--- config.mk ---
export PLATFORM = asap7
export DESIGN_NAME = mem_port_arb
export DESIGN_NICKNAME = d
export VERILOG_FILES = /design/src/rtl/mem_port_arb.sv
export SDC_FILE = /design/constraint.sdc
export NUM_CORES = 1
export LEC_CHECK = 0
export BUFFER_PORTS_ARGS = -buffer_cell BUFx4_ASAP7_75t_R
export CORE_MARGIN = 1
export CORE_UTILIZATION = 30
export CORNER = BC
export CTS_CLUSTER_SIZE = 20
export DETAILED_ROUTE_END_ITERATION = 8
export GPL_TIMING_DRIVEN = 1
export SETUP_SLACK_MARGIN = 20.0
export SYNTH_ARGS = -nofsm -noshare
export SYNTH_HDL_FRONTEND = slang
export SYNTH_SLANG_ARGS = --single-unit
--- constraint.sdc ---
# times in ps, capacitances in fF
create_clock -name iw_clk -period 260 [get_ports iw_clk]
set_input_delay 26 -clock iw_clk [delete_from_list [all_inputs] [get_ports iw_clk]]
set_output_delay 26 -clock iw_clk [all_outputs]
set_load 1 [all_outputs]
--- src/rtl/mem_port_arb.sv ---
// mem_port_arb
//   Owns the port-multiplex bit (mp) of the dual-port data memory and schedules the
//   pipeline MA/MO access and a secondary DMA/debug requester onto it. The address
//   of the access granted in cycle N is registered into port ~mp, which becomes the
//   data port in N+1, so every granted access completes exactly one cycle later.
//   The pipeline has priority. After STARVE_MAX consecutive DMA denials, the DMA is
//   forced through and the pipeline is stalled for one cycle.
//
// Optional feature: define MEM_ARB_STATS_EN to add the saturating statistics counters
//   ow_stat_dma_cnt (DMA grants) and ow_stat_force_cnt (forced pipeline stalls).
//
// Ports
//   iw_clk, iw_rst                   clock, asynchronous active-high reset
//   iw_pl_*                          pipeline request (req/we/addr/wdata)
//   ow_pl_stall                      pipeline must hold MA this cycle
//   ow_pl_rvalid, ow_pl_rdata        pipeline load data (data phase)
//   iw_dma_*                         DMA request, held until granted
//   ow_dma_gnt                       DMA request accepted this cycle
//   ow_dma_rvalid, ow_dma_rdata      DMA load data (data phase)
//   ow_mem_mp                        port used for the data phase this cycle
//   ow_mem_addr_0, ow_mem_addr_1     registered port addresses
//   ow_mem_we, ow_mem_wdata          write strobe/data on port ow_mem_mp
//   iw_mem_rdata                     read data from port ow_mem_mp
//   ow_stat_dma_cnt, ow_stat_force_cnt   statistics (MEM_ARB_STATS_EN only)

module mem_port_arb #(
    parameter int ADDR_W     = 24,
    parameter int DATA_W     = 24,
    parameter int STARVE_MAX = 8,
    parameter int CNT_W      = 4
) (
    input  logic              iw_clk,
    input  logic              iw_rst,
    input  logic              iw_pl_req,
    input  logic              iw_pl_we,
    input  logic [ADDR_W-1:0] iw_pl_addr,
    input  logic [DATA_W-1:0] iw_pl_wdata,
    output logic              ow_pl_stall,
    output logic              ow_pl_rvalid,
    output logic [DATA_W-1:0] ow_pl_rdata,
    input  logic              iw_dma_req,
    input  logic              iw_dma_we,
    input  logic [ADDR_W-1:0] iw_dma_addr,
    input  logic [DATA_W-1:0] iw_dma_wdata,
    output logic              ow_dma_gnt,
    output logic              ow_dma_rvalid,
    output logic [DATA_W-1:0] ow_dma_rdata,
    output logic              ow_mem_mp,
    output logic [ADDR_W-1:0] ow_mem_addr_0,
    output logic [ADDR_W-1:0] ow_mem_addr_1,
    output logic              ow_mem_we,
    output logic [DATA_W-1:0] ow_mem_wdata,
`ifdef MEM_ARB_STATS_EN
    output logic [15:0]       ow_stat_dma_cnt,
    output logic [15:0]       ow_stat_force_cnt,
`endif
    input  logic [DATA_W-1:0] iw_mem_rdata
);

    localparam logic [CNT_W-1:0] STARVE_LIM = CNT_W'(STARVE_MAX);

    logic              mp_q, mp_d;
    logic [ADDR_W-1:0] addr_0_q, addr_0_d;
    logic [ADDR_W-1:0] addr_1_q, addr_1_d;
    logic [CNT_W-1:0]  cnt_q, cnt_d;
    logic              valid_q, valid_d;
    logic              owner_q, owner_d;     // 1 = DMA owns the data phase
    logic              we_q, we_d;
    logic [DATA_W-1:0] wdata_q, wdata_d;

    logic              starved;
    logic              dma_gnt;
    logic              pl_gnt;
    logic              any_gnt;
    logic [ADDR_W-1:0] acc_addr;
    logic              acc_we;
    logic [DATA_W-1:0] acc_wdata;

    // Arbitration and next-state
    always_comb begin
        starved   = (cnt_q == STARVE_LIM);
        // Arbitration is held off while in reset so every output reads 0 there.
        dma_gnt   = !iw_rst && iw_dma_req && (!iw_pl_req || starved);
        pl_gnt    = !iw_rst && iw_pl_req && !dma_gnt;
        any_gnt   = dma_gnt || pl_gnt;
        acc_addr  = dma_gnt ? iw_dma_addr  : iw_pl_addr;
        acc_we    = dma_gnt ? iw_dma_we    : iw_pl_we;
        acc_wdata = dma_gnt ? iw_dma_wdata : iw_pl_wdata;

        mp_d     = ~mp_q;
        addr_0_d = addr_0_q;
        addr_1_d = addr_1_q;
        // The granted address goes to the port that becomes the data port next cycle.
        if (any_gnt) begin
            if (mp_q) begin
                addr_0_d = acc_addr;
            end else begin
                addr_1_d = acc_addr;
            end
        end

        valid_d = any_gnt;
        owner_d = dma_gnt;
        we_d    = any_gnt && acc_we;
        wdata_d = (any_gnt && acc_we) ? acc_wdata : '0;

        if (!iw_dma_req || dma_gnt) begin
            cnt_d = '0;
        end else if (!starved) begin
            cnt_d = cnt_q + 1'b1;
        end else begin
            cnt_d = cnt_q;
        end
    end

    always_ff @(posedge iw_clk or posedge iw_rst) begin
        if (iw_rst) begin
            mp_q     <= 1'b0;
            addr_0_q <= '0;
            addr_1_q <= '0;
            cnt_q    <= '0;
            valid_q  <= 1'b0;
            owner_q  <= 1'b0;
            we_q     <= 1'b0;
            wdata_q  <= '0;
        end else begin
            mp_q     <= mp_d;
            addr_0_q <= addr_0_d;
            addr_1_q <= addr_1_d;
            cnt_q    <= cnt_d;
            valid_q  <= valid_d;
            owner_q  <= owner_d;
            we_q     <= we_d;
            wdata_q  <= wdata_d;
        end
    end

    // Data phase outputs; read data is gated so idle cycles present zeros.
    always_comb begin
        ow_pl_stall   = !iw_rst && iw_pl_req && dma_gnt;
        ow_dma_gnt    = dma_gnt;
        ow_mem_mp     = mp_q;
        ow_mem_addr_0 = addr_0_q;
        ow_mem_addr_1 = addr_1_q;
        ow_mem_we     = valid_q && we_q;
        ow_mem_wdata  = ow_mem_we ? wdata_q : '0;
        ow_pl_rvalid  = valid_q && !we_q && !owner_q;
        ow_dma_rvalid = valid_q && !we_q && owner_q;
        ow_pl_rdata   = ow_pl_rvalid  ? iw_mem_rdata : '0;
        ow_dma_rdata  = ow_dma_rvalid ? iw_mem_rdata : '0;
    end

`ifdef MEM_ARB_STATS_EN
    logic [15:0] stat_dma_q, stat_dma_d;
    logic [15:0] stat_force_q, stat_force_d;

    always_comb begin
        stat_dma_d   = stat_dma_q;
        stat_force_d = stat_force_q;
        if (dma_gnt && stat_dma_q != 16'hFFFF) begin
            stat_dma_d = stat_dma_q + 16'd1;
        end
        if (dma_gnt && iw_pl_req && stat_force_q != 16'hFFFF) begin
            stat_force_d = stat_force_q + 16'd1;
        end
    end

    always_ff @(posedge iw_clk or posedge iw_rst) begin
        if (iw_rst) begin
            stat_dma_q   <= '0;
            stat_force_q <= '0;
        end else begin
            stat_dma_q   <= stat_dma_d;
            stat_force_q <= stat_force_d;
        end
    end

    assign ow_stat_dma_cnt   = stat_dma_q;
    assign ow_stat_force_cnt = stat_force_q;
`endif

endmodule

==> results.md, run 1 <==
* Syn Area/Cell at between 0.1 and 0.15 um2
* Fin Hold WS at about 5.2 ps
* Clock skew at 2.66 ps
* DRT Wirelength at between 2 and 2.5 mm
* Port Buffer Count at roughly 250
* Final nets at 989
* Antenna Nets Post-Route at 0
* Post-synth cell types at 24
* # setup viols final at 0
* Synth Register Bits at 80
* Tcrit/Tclk final at 88.1%
* Synth area leader: DFFASRHQNx1
* Placer Congestion at 0.527
* Post-synthesis cell count at approximately 530
* MaxCap Viol Count at 0
* Buf/Inv on CP at 2
* CTS tree: built
* Fmax at approximately 4.4 GHz
* CP startpoint kind: flop
* Main synth FF type: DFFASRHQNx1
* DRC at 0
* Clk Latency, worst-skew pair at 47 ps
* Vias in the first global route at 5,934
* Worst-Margin Slew at 122 ps
* FILL cells at 1,265
* Routed vias at ~6,000
* Row cnt at 56
* Core area at 233 um2
* Drt first pass iters at 4
* Via-to-Cell Ratio at approximately 6.2
* Req. time, crit path at 292 ps
* First-pass GRT wire length at 3.14 mm
* Final TNS setup at 0 ps
* Tot GR Track Use at 8.18%
* Critical path peak fanout at 40
* Post-synth top cells: INVx1, DFFASRHQNx1, OA21x2
* Chip width at 17.4 um
* GRT overflow at 0
* CP Cell Sequence: BUFx3 -> NAND2x1 -> OA31x2 -> BUFx24 -> OAI21x1 -> AOI22x1
* Share of layout cells above drive strength 1 at 53.9%
* Leak at 0.0594 uW
* Top cells by area, synth: DFFASRHQNx1, OA21x2, AOI22x1, AND2x2, INVx1
* Synth Cell Area at 71.5 um2
* Clock-pin slew on the worst setup and hold paths at 20 ps
* Initial Utilization at a little under a third
* Initial DRC Count at about 110
* ANT cells at 0
* DIE AREA at 304 um2
* RSZ-0062 raised after global routing: false
* H-tree depth at 3
* Seq/Total Area, Yosys at between 40 and 50%
* CP peak stage delay at 47 ps
* Clock Sinks at 80
* Hold WC Path Type: in2reg
* GR Util M3 at 15.3%
* CTS max path bufs at 2
* Layout area overhead at 47.5%
* Slowest stage cell, crit path: OA31x2
* Crit path max-delay family: compound AO/OA/AOI/OAI gates
* Outcome: finished clean
* GRT busiest layer: M2
* Critical path class: reg2reg
* DP Wirelength at approximately 1.6 mm
* Maximum vdd ir drop at ~2900 uV
* # IOs at 252
* Height of the chip at roughly 17 um
* Critical Path Sink Type: flop
* Power per cell area at ~11,000 nW/um2
* Yosys top cell area share at 42.4%
* Slew margin rel. at 61.9%
* Slew Limit Fails at 0
* CP arrival at 261 ps
* Fin crit period at 229 ps
* Final Hold Viols at 0
* Root Buffer: BUFx4
* Syn. warnings at 1
* M4 track demand over resource at approximately 4.1%
* Post-DR wirelength/cell at 2.13 um
* Largest net degree at the start of global routing at 55
* TritonCTS buffer count at 9
* Most common cell in the netlist: INVx1
* M2 Use GR at 17.4%
* Asr flop ratio synth at 100%
report_power, final:
part | switching (uW) | internal [uW] | total [uW]
Clock | 159 | 147 | 307
Combinational | 163 | 224 | 387
Sequential | 35.8 | 413 | 449
kinds of logic after synthesis:
kind of cell	after synthesis	share of synthesized area (%)
AO/OA/AOI/OAI	175	29.3
AND/OR/NAND/NOR	140	17.2
buffers and inverters	130	10.6
flip-flops	80	42.4
XOR/XNOR	2	0.448
other	1	0.0611
routing by layer:
layer  up-vias  part of all wire [%]  wire length (um)
M1        2359                     -                 -
M2        3172                    36               748
M3         433                    44               924
M4         139                    13               266
M5           0                   6.9               143
M6           0                     0                 0
M7           -                     0                 0
worst register-to-register path, stage by stage, from the launching register on:
cell	delay, ps
DFFASRHQNx1	46
BUFx3	20
NAND2x1	16
OA31x2	47
BUFx24	39
OAI21x1	32
AOI22x1	13
sequential cells by signal, indices dropped and copies added (netlist names):
signal	cells
cnt_q	4
ow_mem_mp	1
ow_mem_addr_0	24
valid_q	1
wdata_q	24
ow_mem_addr_1	24
owner_q	1
we_q	1
worst paths after layout:
path,end,cells after the start,start,slack (ps)
setup / recovery,ow_mem_addr_0[7],6,cnt_q[1],31
max in group asynchronous,ow_mem_addr_0[1],3,iw_rst,170
setup reg to reg,ow_mem_addr_0[7],6,cnt_q[1],31
min in group asynchronous,cnt_q[0],2,iw_rst,8
hold / removal,ow_mem_addr_0[22],4,iw_pl_addr[22],5
hold reg to reg,ow_mem_mp,0,ow_mem_mp,36
final cells by class:
| class | instances | area (um2) | share of cell area (%) |
|---|---|---|---|
| sequential | 80 | 30.3 | 28.7 |
| tie | 80 | 3.50 | 3.32 |
| timing repair buffer | 293 | 29.5 | 28.0 |
| tap | 112 | 3.27 | 3.09 |
| inverter | 82 | 3.60 | 3.41 |
| clock buffer | 12 | 1.50 | 1.42 |
| multi-input combinational | 317 | 33.7 | 31.9 |
| clock inverter | 2 | 0.160 | 0.152 |
repair_timing:
item	in CTS	in global routing
resized for setup	2	0
endpoints found under the hold margin	52	0
setup buffers	4	1
hold buffers	25	0
pin swaps	1	0
endpoints found under the setup margin	50	1
cell usage in the layout (no fill, tap or decap), types with 25 or more instances in the layout:
master,synthesis,final
AND2x2,51,51
AOI22x1,48,48
DFFASRHQNx1,80,80
OA21x2,73,73
OR3x1,27,27
INVx1,82,81
BUFx2,32,25
AND3x1,30,28
OAI21x1,25,25
OA211x2,26,26
BUFx4,0,260
TIEHIx1,1,80
NOR2x1,26,26
stage by stage:
| step | utilization [%] | instance area, um2 | setup WS [ps] | instances | total power, uW |
|---|---|---|---|---|---|
| final | 45.4 | 106 | 31.0 | 978 | 1140 |
| after global routing | 45.4 | 106 | 24.6 | 978 | 1180 |
| after CTS | 45.3 | 105 | 15.8 | 977 | 1150 |
| after detailed placement | 43.7 | 102 | 39.4 | 934 | 838 |
| after global placement | 43.7 | 102 | 39.9 | 934 | 838 |
| after floorplan | - | 75.0 | 53.3 | 607 | 658 |
Power figures use the tool's default switching activity.
==> run 2, diff against run 1 <==
CTS_BUF_LIST = BUFx8_ASAP7_75t_R BUFx16f_ASAP7_75t_R   (was default)
==> results.md, run 2 (synthesized netlist as in run 1, its figures left out) <==
* Slew Limit Fails at 0 (unchanged)
* Final TNS setup at 0 ps (unchanged)
* Hold wc startpoint: iw_pl_addr[18] (was iw_pl_addr[22])
* Critical path class: reg2reg (unchanged)
* Root Buffer: BUFx8 (was BUFx4)
* Critical path peak fanout at 40 (unchanged)
* Initial Utilization at 30.7% (unchanged)
* # IOs at 252 (unchanged)
* Critical Path Sink Type: flop (unchanged)
* MaxCap Viol Count at 0 (unchanged)
* Chip width at 17.4 um (unchanged)
* Final Instance Area at 104 um2 (was 106 um2)
* WHS Path Cells at 3 (was 4)
* Height of the chip at 17.4 um (unchanged)
* Leak at 0.0585 uW (was 0.0594 uW)
* Post-DR wirelength/cell at 2.17 um (was 2.13 um)
* Row cnt at 56 (unchanged)
* Final Hold Viols at 0 (unchanged)
* CTS hold repair buffers at 0 (was 25)
* Pwr Total at 1190 uW (was 1140 uW)
* ANT cells at 0 (unchanged)
* Req. time, crit path at 285 ps (was 292 ps)
* Routed vias at 5,956 (was 6,103)
* Placer Congestion at 0.527 (unchanged)
* Post-DP Area at 102 um2 (unchanged)
* Share of layout cells above drive strength 1 at 52.4% (was 53.9%)
* Port Buffer Count at 251 (unchanged)
* Clock-pin slew on the worst setup and hold paths at 13 ps (was 20 ps)
* Final nets at 962 (was 989)
* Drt first pass iters at 4 (unchanged)
* Clock skew at 1.69 ps (was 2.66 ps)
* FILL cells at 1,264 (was 1,265)
* CP peak stage delay at 60 ps (was 47 ps)
* DRT Wirelength at 2.06 mm (was 2.08 mm)
* Fmax at 4.45 GHz (was 4.37 GHz)
* Tot GR Track Use at 8.07% (was 8.18%)
* Reg2Reg Depth at 5 (was 6)
* Fin crit period at 225 ps (was 229 ps)
* Footprint of the multi-input gates at 33.7 um2 (unchanged)
* Tcrit/Tclk final at 86.5% (was 88.1%)
* Slew margin rel. at 60.1% (was 61.9%)
* GRT overflow at 0 (unchanged)
* RSZ-0062 raised after global routing: false (unchanged)
* # setup viols final at 0 (unchanged)
* PnR worst setup slack at 35.2 ps (was 31.0 ps)
* Maximum vdd ir drop at 4060 uV (was 2850 uV)
* Via-to-Cell Ratio at 6.26 (was 6.24)
* Layout area overhead at 45.4% (was 47.5%)
* Most frequent cells in the layout: BUFx4, INVx1, DFFASRHQNx1, TIEHIx1, OA21x2 (unchanged)
* DRC at 0 (unchanged)
* DP Wirelength at 1.59 mm (unchanged)
* Power per cell area at 11,400 nW/um2 (was 10,800 nW/um2)
* Worst-Margin Slew at 128 ps (was 122 ps)
* CP arrival at 250 ps (was 261 ps)
* Antenna Nets Post-Route at 0 (unchanged)
* Largest net degree at the start of global routing at 55 (unchanged)
* Reg-to-reg startpoint: cnt_q[0] (was cnt_q[1])
* Core area at 233 um2 (unchanged)
* Hold WC Path Type: in2reg (unchanged)
* CP startpoint kind: flop (unchanged)
* CTS max path bufs at 2 (unchanged)
* Hold path endpoint: ow_mem_addr_1[18] (was ow_mem_addr_0[22])
* CTS tree: built (unchanged)
* First-pass GRT wire length at 3.09 mm (was 3.14 mm)
* CP Cell Sequence: INVx1 -> OA31x2 -> BUFx24 -> OAI21x1 -> AOI22x1 (was BUFx3 -> NAND2x1 -> OA31x2 -> BUFx24 -> OAI21x1 -> AOI22x1)
* Finished Layout Cells at 951 (was 978)
* TritonCTS buffer count at 9 (unchanged)
* Outcome: finished clean (unchanged)
* Initial DRC Count at 110 (was 114)
* Flop-to-flop setup slack at 35 ps (was 31 ps)
* Post-placement cell count at 934 (unchanged)
* Slowest stage cell, crit path: DFFASRHQNx1 (was OA31x2)
* Pre-CTS setup slack at 39.4 ps (unchanged)
* Reg2reg end: ow_mem_addr_0[7] (unchanged)
* Vias in the first global route at 5,803 (was 5,934)
* H-tree depth at 3 (unchanged)
* Most common cell after layout, fill and taps aside: BUFx4 (unchanged)
* Clock Sinks at 80 (unchanged)
* Reg area at 30.3 um2 (unchanged)
* Clk Latency, worst-skew pair at 40 ps (was 47 ps)
* DIE AREA at 304 um2 (unchanged)
run 2: cell types whose count changed in the layout (fill, tap and decap cells not counted):
| cell | before | now |
|---|---|---|
| BUFx4 | 260 | 251 |
| BUFx2 | 25 | 0 |
| BUFx3 | 12 | 10 |
| BUFx12 | 1 | 0 |
| INVx2 | 1 | 2 |
| BUFx8 | 2 | 11 |
run 2: power by group:
part           switching, uW  internal, uW
registers               36.3           416
logic                    160           217
clock network            165           196
total                    361           829
run 2: how the worst max path moves through the flow:
| stage | from | to | slack, ps |
|---|---|---|---|
| 3_5_place_dp | iw_rst | wdata_q[6] | 39 |
| 3_3_place_gp | iw_rst | wdata_q[23] | 40 |
| 2_1_floorplan | iw_rst | ow_pl_stall | 53 |
| 6_report | cnt_q[0] | ow_mem_addr_0[7] | 35 |
| 5_1_grt | cnt_q[0] | ow_mem_addr_0[7] | 26 |
| 4_1_cts | valid_q | ow_dma_rdata[22] | 22 |
run 2: worst max-delay path, delay by kind of cell, from the launching register on:
kind / cells / cell delay, ps
compound gates: 3 / 77
flops: 1 / 60
buf+inv: 2 / 51
run 2: routing by layer:
layer / GRT usage, % / vias to the layer above / wire length [um]
M7: 0 / - / 0
M6: 0 / 0 / 0
M5: 3.96 / 0 / 149
M4: 4.34 / 132 / 284
M3: 14.9 / 443 / 903
M2: 16.7 / 3076 / 722
M1: - / 2305 / -
run 2: what timing repair did:
| item | 4_1_cts | 5_1_grt |
|---|---|---|
| resized for setup | 0 | 2 |
| gates cloned | 0 | 0 |
| endpoints found under the setup margin | 1 | 43 |
| setup buffers | 3 | 0 |
| pin swaps | 1 | 0 |
run 2: area by class of cell:
class,instances,share of cell area (%)
sequential,80,29.2
clock inverter,3,0.210
multi-input combinational,317,32.4
inverter,82,3.46
tap,112,3.14
tie,80,3.36
timing repair buffer,266,26.4
clock buffer,11,1.85
run 2: stage by stage:
stage | hold slack (ps) | utilization (%)
finish | 2.53 | 44.7
global route | 0.970 | 44.7
CTS | 1.13 | 44.7
detailed placement | 36.6 | 43.7
global placement | 36.5 | 43.7
floorplan | 28.0 | -
==> run 3, diff against run 2 <==
BUFFER_PORTS_ARGS = -buffer_cell BUFx3_ASAP7_75t_R   (was -buffer_cell BUFx4_ASAP7_75t_R)
CTS_BUF_LIST = BUFx16f_ASAP7_75t_R   (was BUFx8_ASAP7_75t_R BUFx16f_ASAP7_75t_R)
==> results.md, run 3 (synthesized netlist as in run 1, its figures left out) <==
* Core area at 233 um2 (unchanged)
* Clock Sinks at 80 (unchanged)
* Critical path peak fanout at 9 (was 40)
* Drt first pass iters at 4 (unchanged)
* Root Buffer: BUFx16f (was BUFx8)
* Clock-pin slew on the worst setup and hold paths at 9 ps (was 13 ps)
* Initial Utilization at 30.7% (unchanged)
* Outcome: finished clean (unchanged)
* ANT cells at 0 (unchanged)
* CP peak stage delay at 50 ps (was 60 ps)
* Tcrit/Tclk final at 88.0% (was 86.5%)
* First-pass GRT wire length at 3.08 mm (was 3.09 mm)
* Final nets at 984 (was 962)
* # IOs at 252 (unchanged)
* Final TNS setup at 0 ps (unchanged)
* Hold wc startpoint: iw_pl_addr[23] (was iw_pl_addr[18])
* Row cnt at 56 (unchanged)
* Clk Latency, worst-skew pair at 38 ps (was 40 ps)
* Clock skew at 2.49 ps (was 1.69 ps)
* # setup viols final at 0 (unchanged)
* MaxCap Viol Count at 0 (unchanged)
* Pwr Total at 1370 uW (was 1190 uW)
* CTS tree: built (unchanged)
* H-tree depth at 3 (unchanged)
* Maximum vdd ir drop at 4830 uV (was 4060 uV)
* Power per cell area at 13,300 nW/um2 (was 11,400 nW/um2)
* GRT overflow at 0 (unchanged)
* PnR worst setup slack at 31.3 ps (was 35.2 ps)
* Worst-Margin Slew at 153 ps (was 128 ps)
* Buf/Inv on CP at 3 (was 2)
* CP Cell Sequence: INVx1 -> AO31x2 -> NAND2x1 -> INVx1 -> AND3x1 -> BUFx3 (was INVx1 -> OA31x2 -> BUFx24 -> OAI21x1 -> AOI22x1)
* Post-DR wirelength/cell at 2.12 um (was 2.17 um)
* DRT Wirelength at 2.07 mm (was 2.06 mm)
* Reg-to-reg startpoint: cnt_q[2] (was cnt_q[0])
* Slew Limit Fails at 0 (unchanged)
* Most used cell along the critical path: INVx1
* Slowest stage cell, crit path: DFFASRHQNx1 (unchanged)
* Fin crit period at 229 ps (was 225 ps)
* Routed vias at 6,092 (was 5,956)
* Placer Congestion at 0.540 (was 0.527)
* Most common cell after layout, fill and taps aside: BUFx3 (was BUFx4)
* Fin Hold WS at 1.57 ps (was 2.53 ps)
* Antenna Nets Post-Route at 0 (unchanged)
* Final Hold Viols at 0 (unchanged)
* Critical path class: reg2out (was reg2reg)
* Most frequent cells in the layout: BUFx3, INVx1, DFFASRHQNx1, TIEHIx1, OA21x2 (was BUFx4, INVx1, DFFASRHQNx1, TIEHIx1, OA21x2)
* Chip width at 17.4 um (unchanged)
* Hold WC Path Type: in2reg (unchanged)
* Height of the chip at 17.4 um (unchanged)
* Crit path max-delay family: flip-flops (was compound AO/OA/AOI/OAI gates)
* Layout area overhead at 44.4% (was 45.4%)
* Req. time, crit path at 234 ps (was 285 ps)
* Critical Path Sink Type: output pin (was flop)
* CTS max path bufs at 2 (unchanged)
* Share of layout cells above drive strength 1 at 53.5% (was 52.4%)
* Fmax at 4.37 GHz (was 4.45 GHz)
* Vias in the first global route at 5,874 (was 5,803)
* Port Buffer Count at 251 (unchanged)
* Initial DRC Count at 82 (was 110)
* Leak at 0.0584 uW (was 0.0585 uW)
* DRC at 0 (unchanged)
* Worst Setup SP: cnt_q[3] (was cnt_q[0])
* CP startpoint kind: flop (unchanged)
* FILL cells at 1,207 (was 1,264)
* PostCTS Resize Cnt at 0 (unchanged)
* Via-to-Cell Ratio at 6.25 (was 6.26)
* Tot GR Track Use at 8.06% (was 8.07%)
* Pre-CTS setup slack at 50.0 ps (was 39.4 ps)
* CP arrival at 203 ps (was 250 ps)
* TritonCTS buffer count at 9 (unchanged)
* Slew margin rel. at 52.2% (was 60.1%)
* DP Wirelength at 1.58 mm (was 1.59 mm)
* Final Core Density at 44.4% (was 44.7%)
* Largest net degree at the start of global routing at 75 (was 55)
* RSZ-0062 raised after global routing: false (unchanged)
* DIE AREA at 304 um2 (unchanged)
## run 3: cell count changes in the layout (fill, tap and decap cells not counted), moves of 2 or more
| cell | before | now |
|---|---|---|
| BUFx3 | 10 | 263 |
| BUFx4 | 251 | 0 |
| BUFx2 | 0 | 20 |
| BUFx8 | 11 | 0 |
| BUFx16f | 0 | 9 |
| INVx5 | 0 | 4 |
| AND3x1 | 28 | 30 |
| AND3x2 | 2 | 0 |
## run 3: final timing paths
| path | to | slack [ps] | cells after the start |
|---|---|---|---|
| worst min register to register | ow_mem_mp | 35 | 0 |
| worst max register to register | ow_mem_addr_0[0] | 42 | 6 |
| worst min-delay path | ow_mem_addr_0[23] | 2 | 3 |
| min in group asynchronous | ow_mem_mp | 13 | 2 |
| max in group asynchronous | ow_mem_addr_0[23] | 157 | 3 |
| worst max-delay path | ow_pl_stall | 31 | 6 |
## run 3: metrics by stage
stage / cell area [um2] / std cells
floorplan: 75.0 / 607
global placement: 97.7 / 935
detailed placement: 97.7 / 935
CTS: 103 / 970
global route: 103 / 975
finish: 103 / 975
## run 3: report_power, final
| part | total [uW] | switching, uW | internal, uW |
|---|---|---|---|
| Clock | 557 | 224 | 333 |
| Combinational | 362 | 164 | 198 |
| Sequential | 454 | 36.7 | 417 |
## run 3: worst min-delay path, cell delays in order
cell and delay [ps]:
BUFx3 10, OAI21x1 6, AOI22x1 7
## run 3: timing repair
item / in CTS / in global routing
setup buffers: 0 / 4
hold endpoints to repair: 38 / 2
hold buffers: 19 / 1
setup endpoints to repair: 0 / 1
## run 3: cell type report
class / count / area, um2 / area share (%)
Sequential cell: 80 / 30.3 / 29.4
Clock buffer: 9 / 2.89 / 2.79
Inverter: 82 / 3.60 / 3.49
Timing Repair Buffer: 288 / 25.2 / 24.4
Multi-Input combinational cell: 317 / 33.7 / 32.6
Tie cell: 80 / 3.50 / 3.39
Clock inverter: 7 / 0.875 / 0.847
Tap cell: 112 / 3.27 / 3.16
## run 3: metal layers
layer | GRT usage [%] | routed length [um]
M6 | 0 | 0
M4 | 3.92 | 240
M2 | 17.6 | 776
M3 | 14.7 | 912
M5 | 3.68 | 140
M7 | 0 | 0
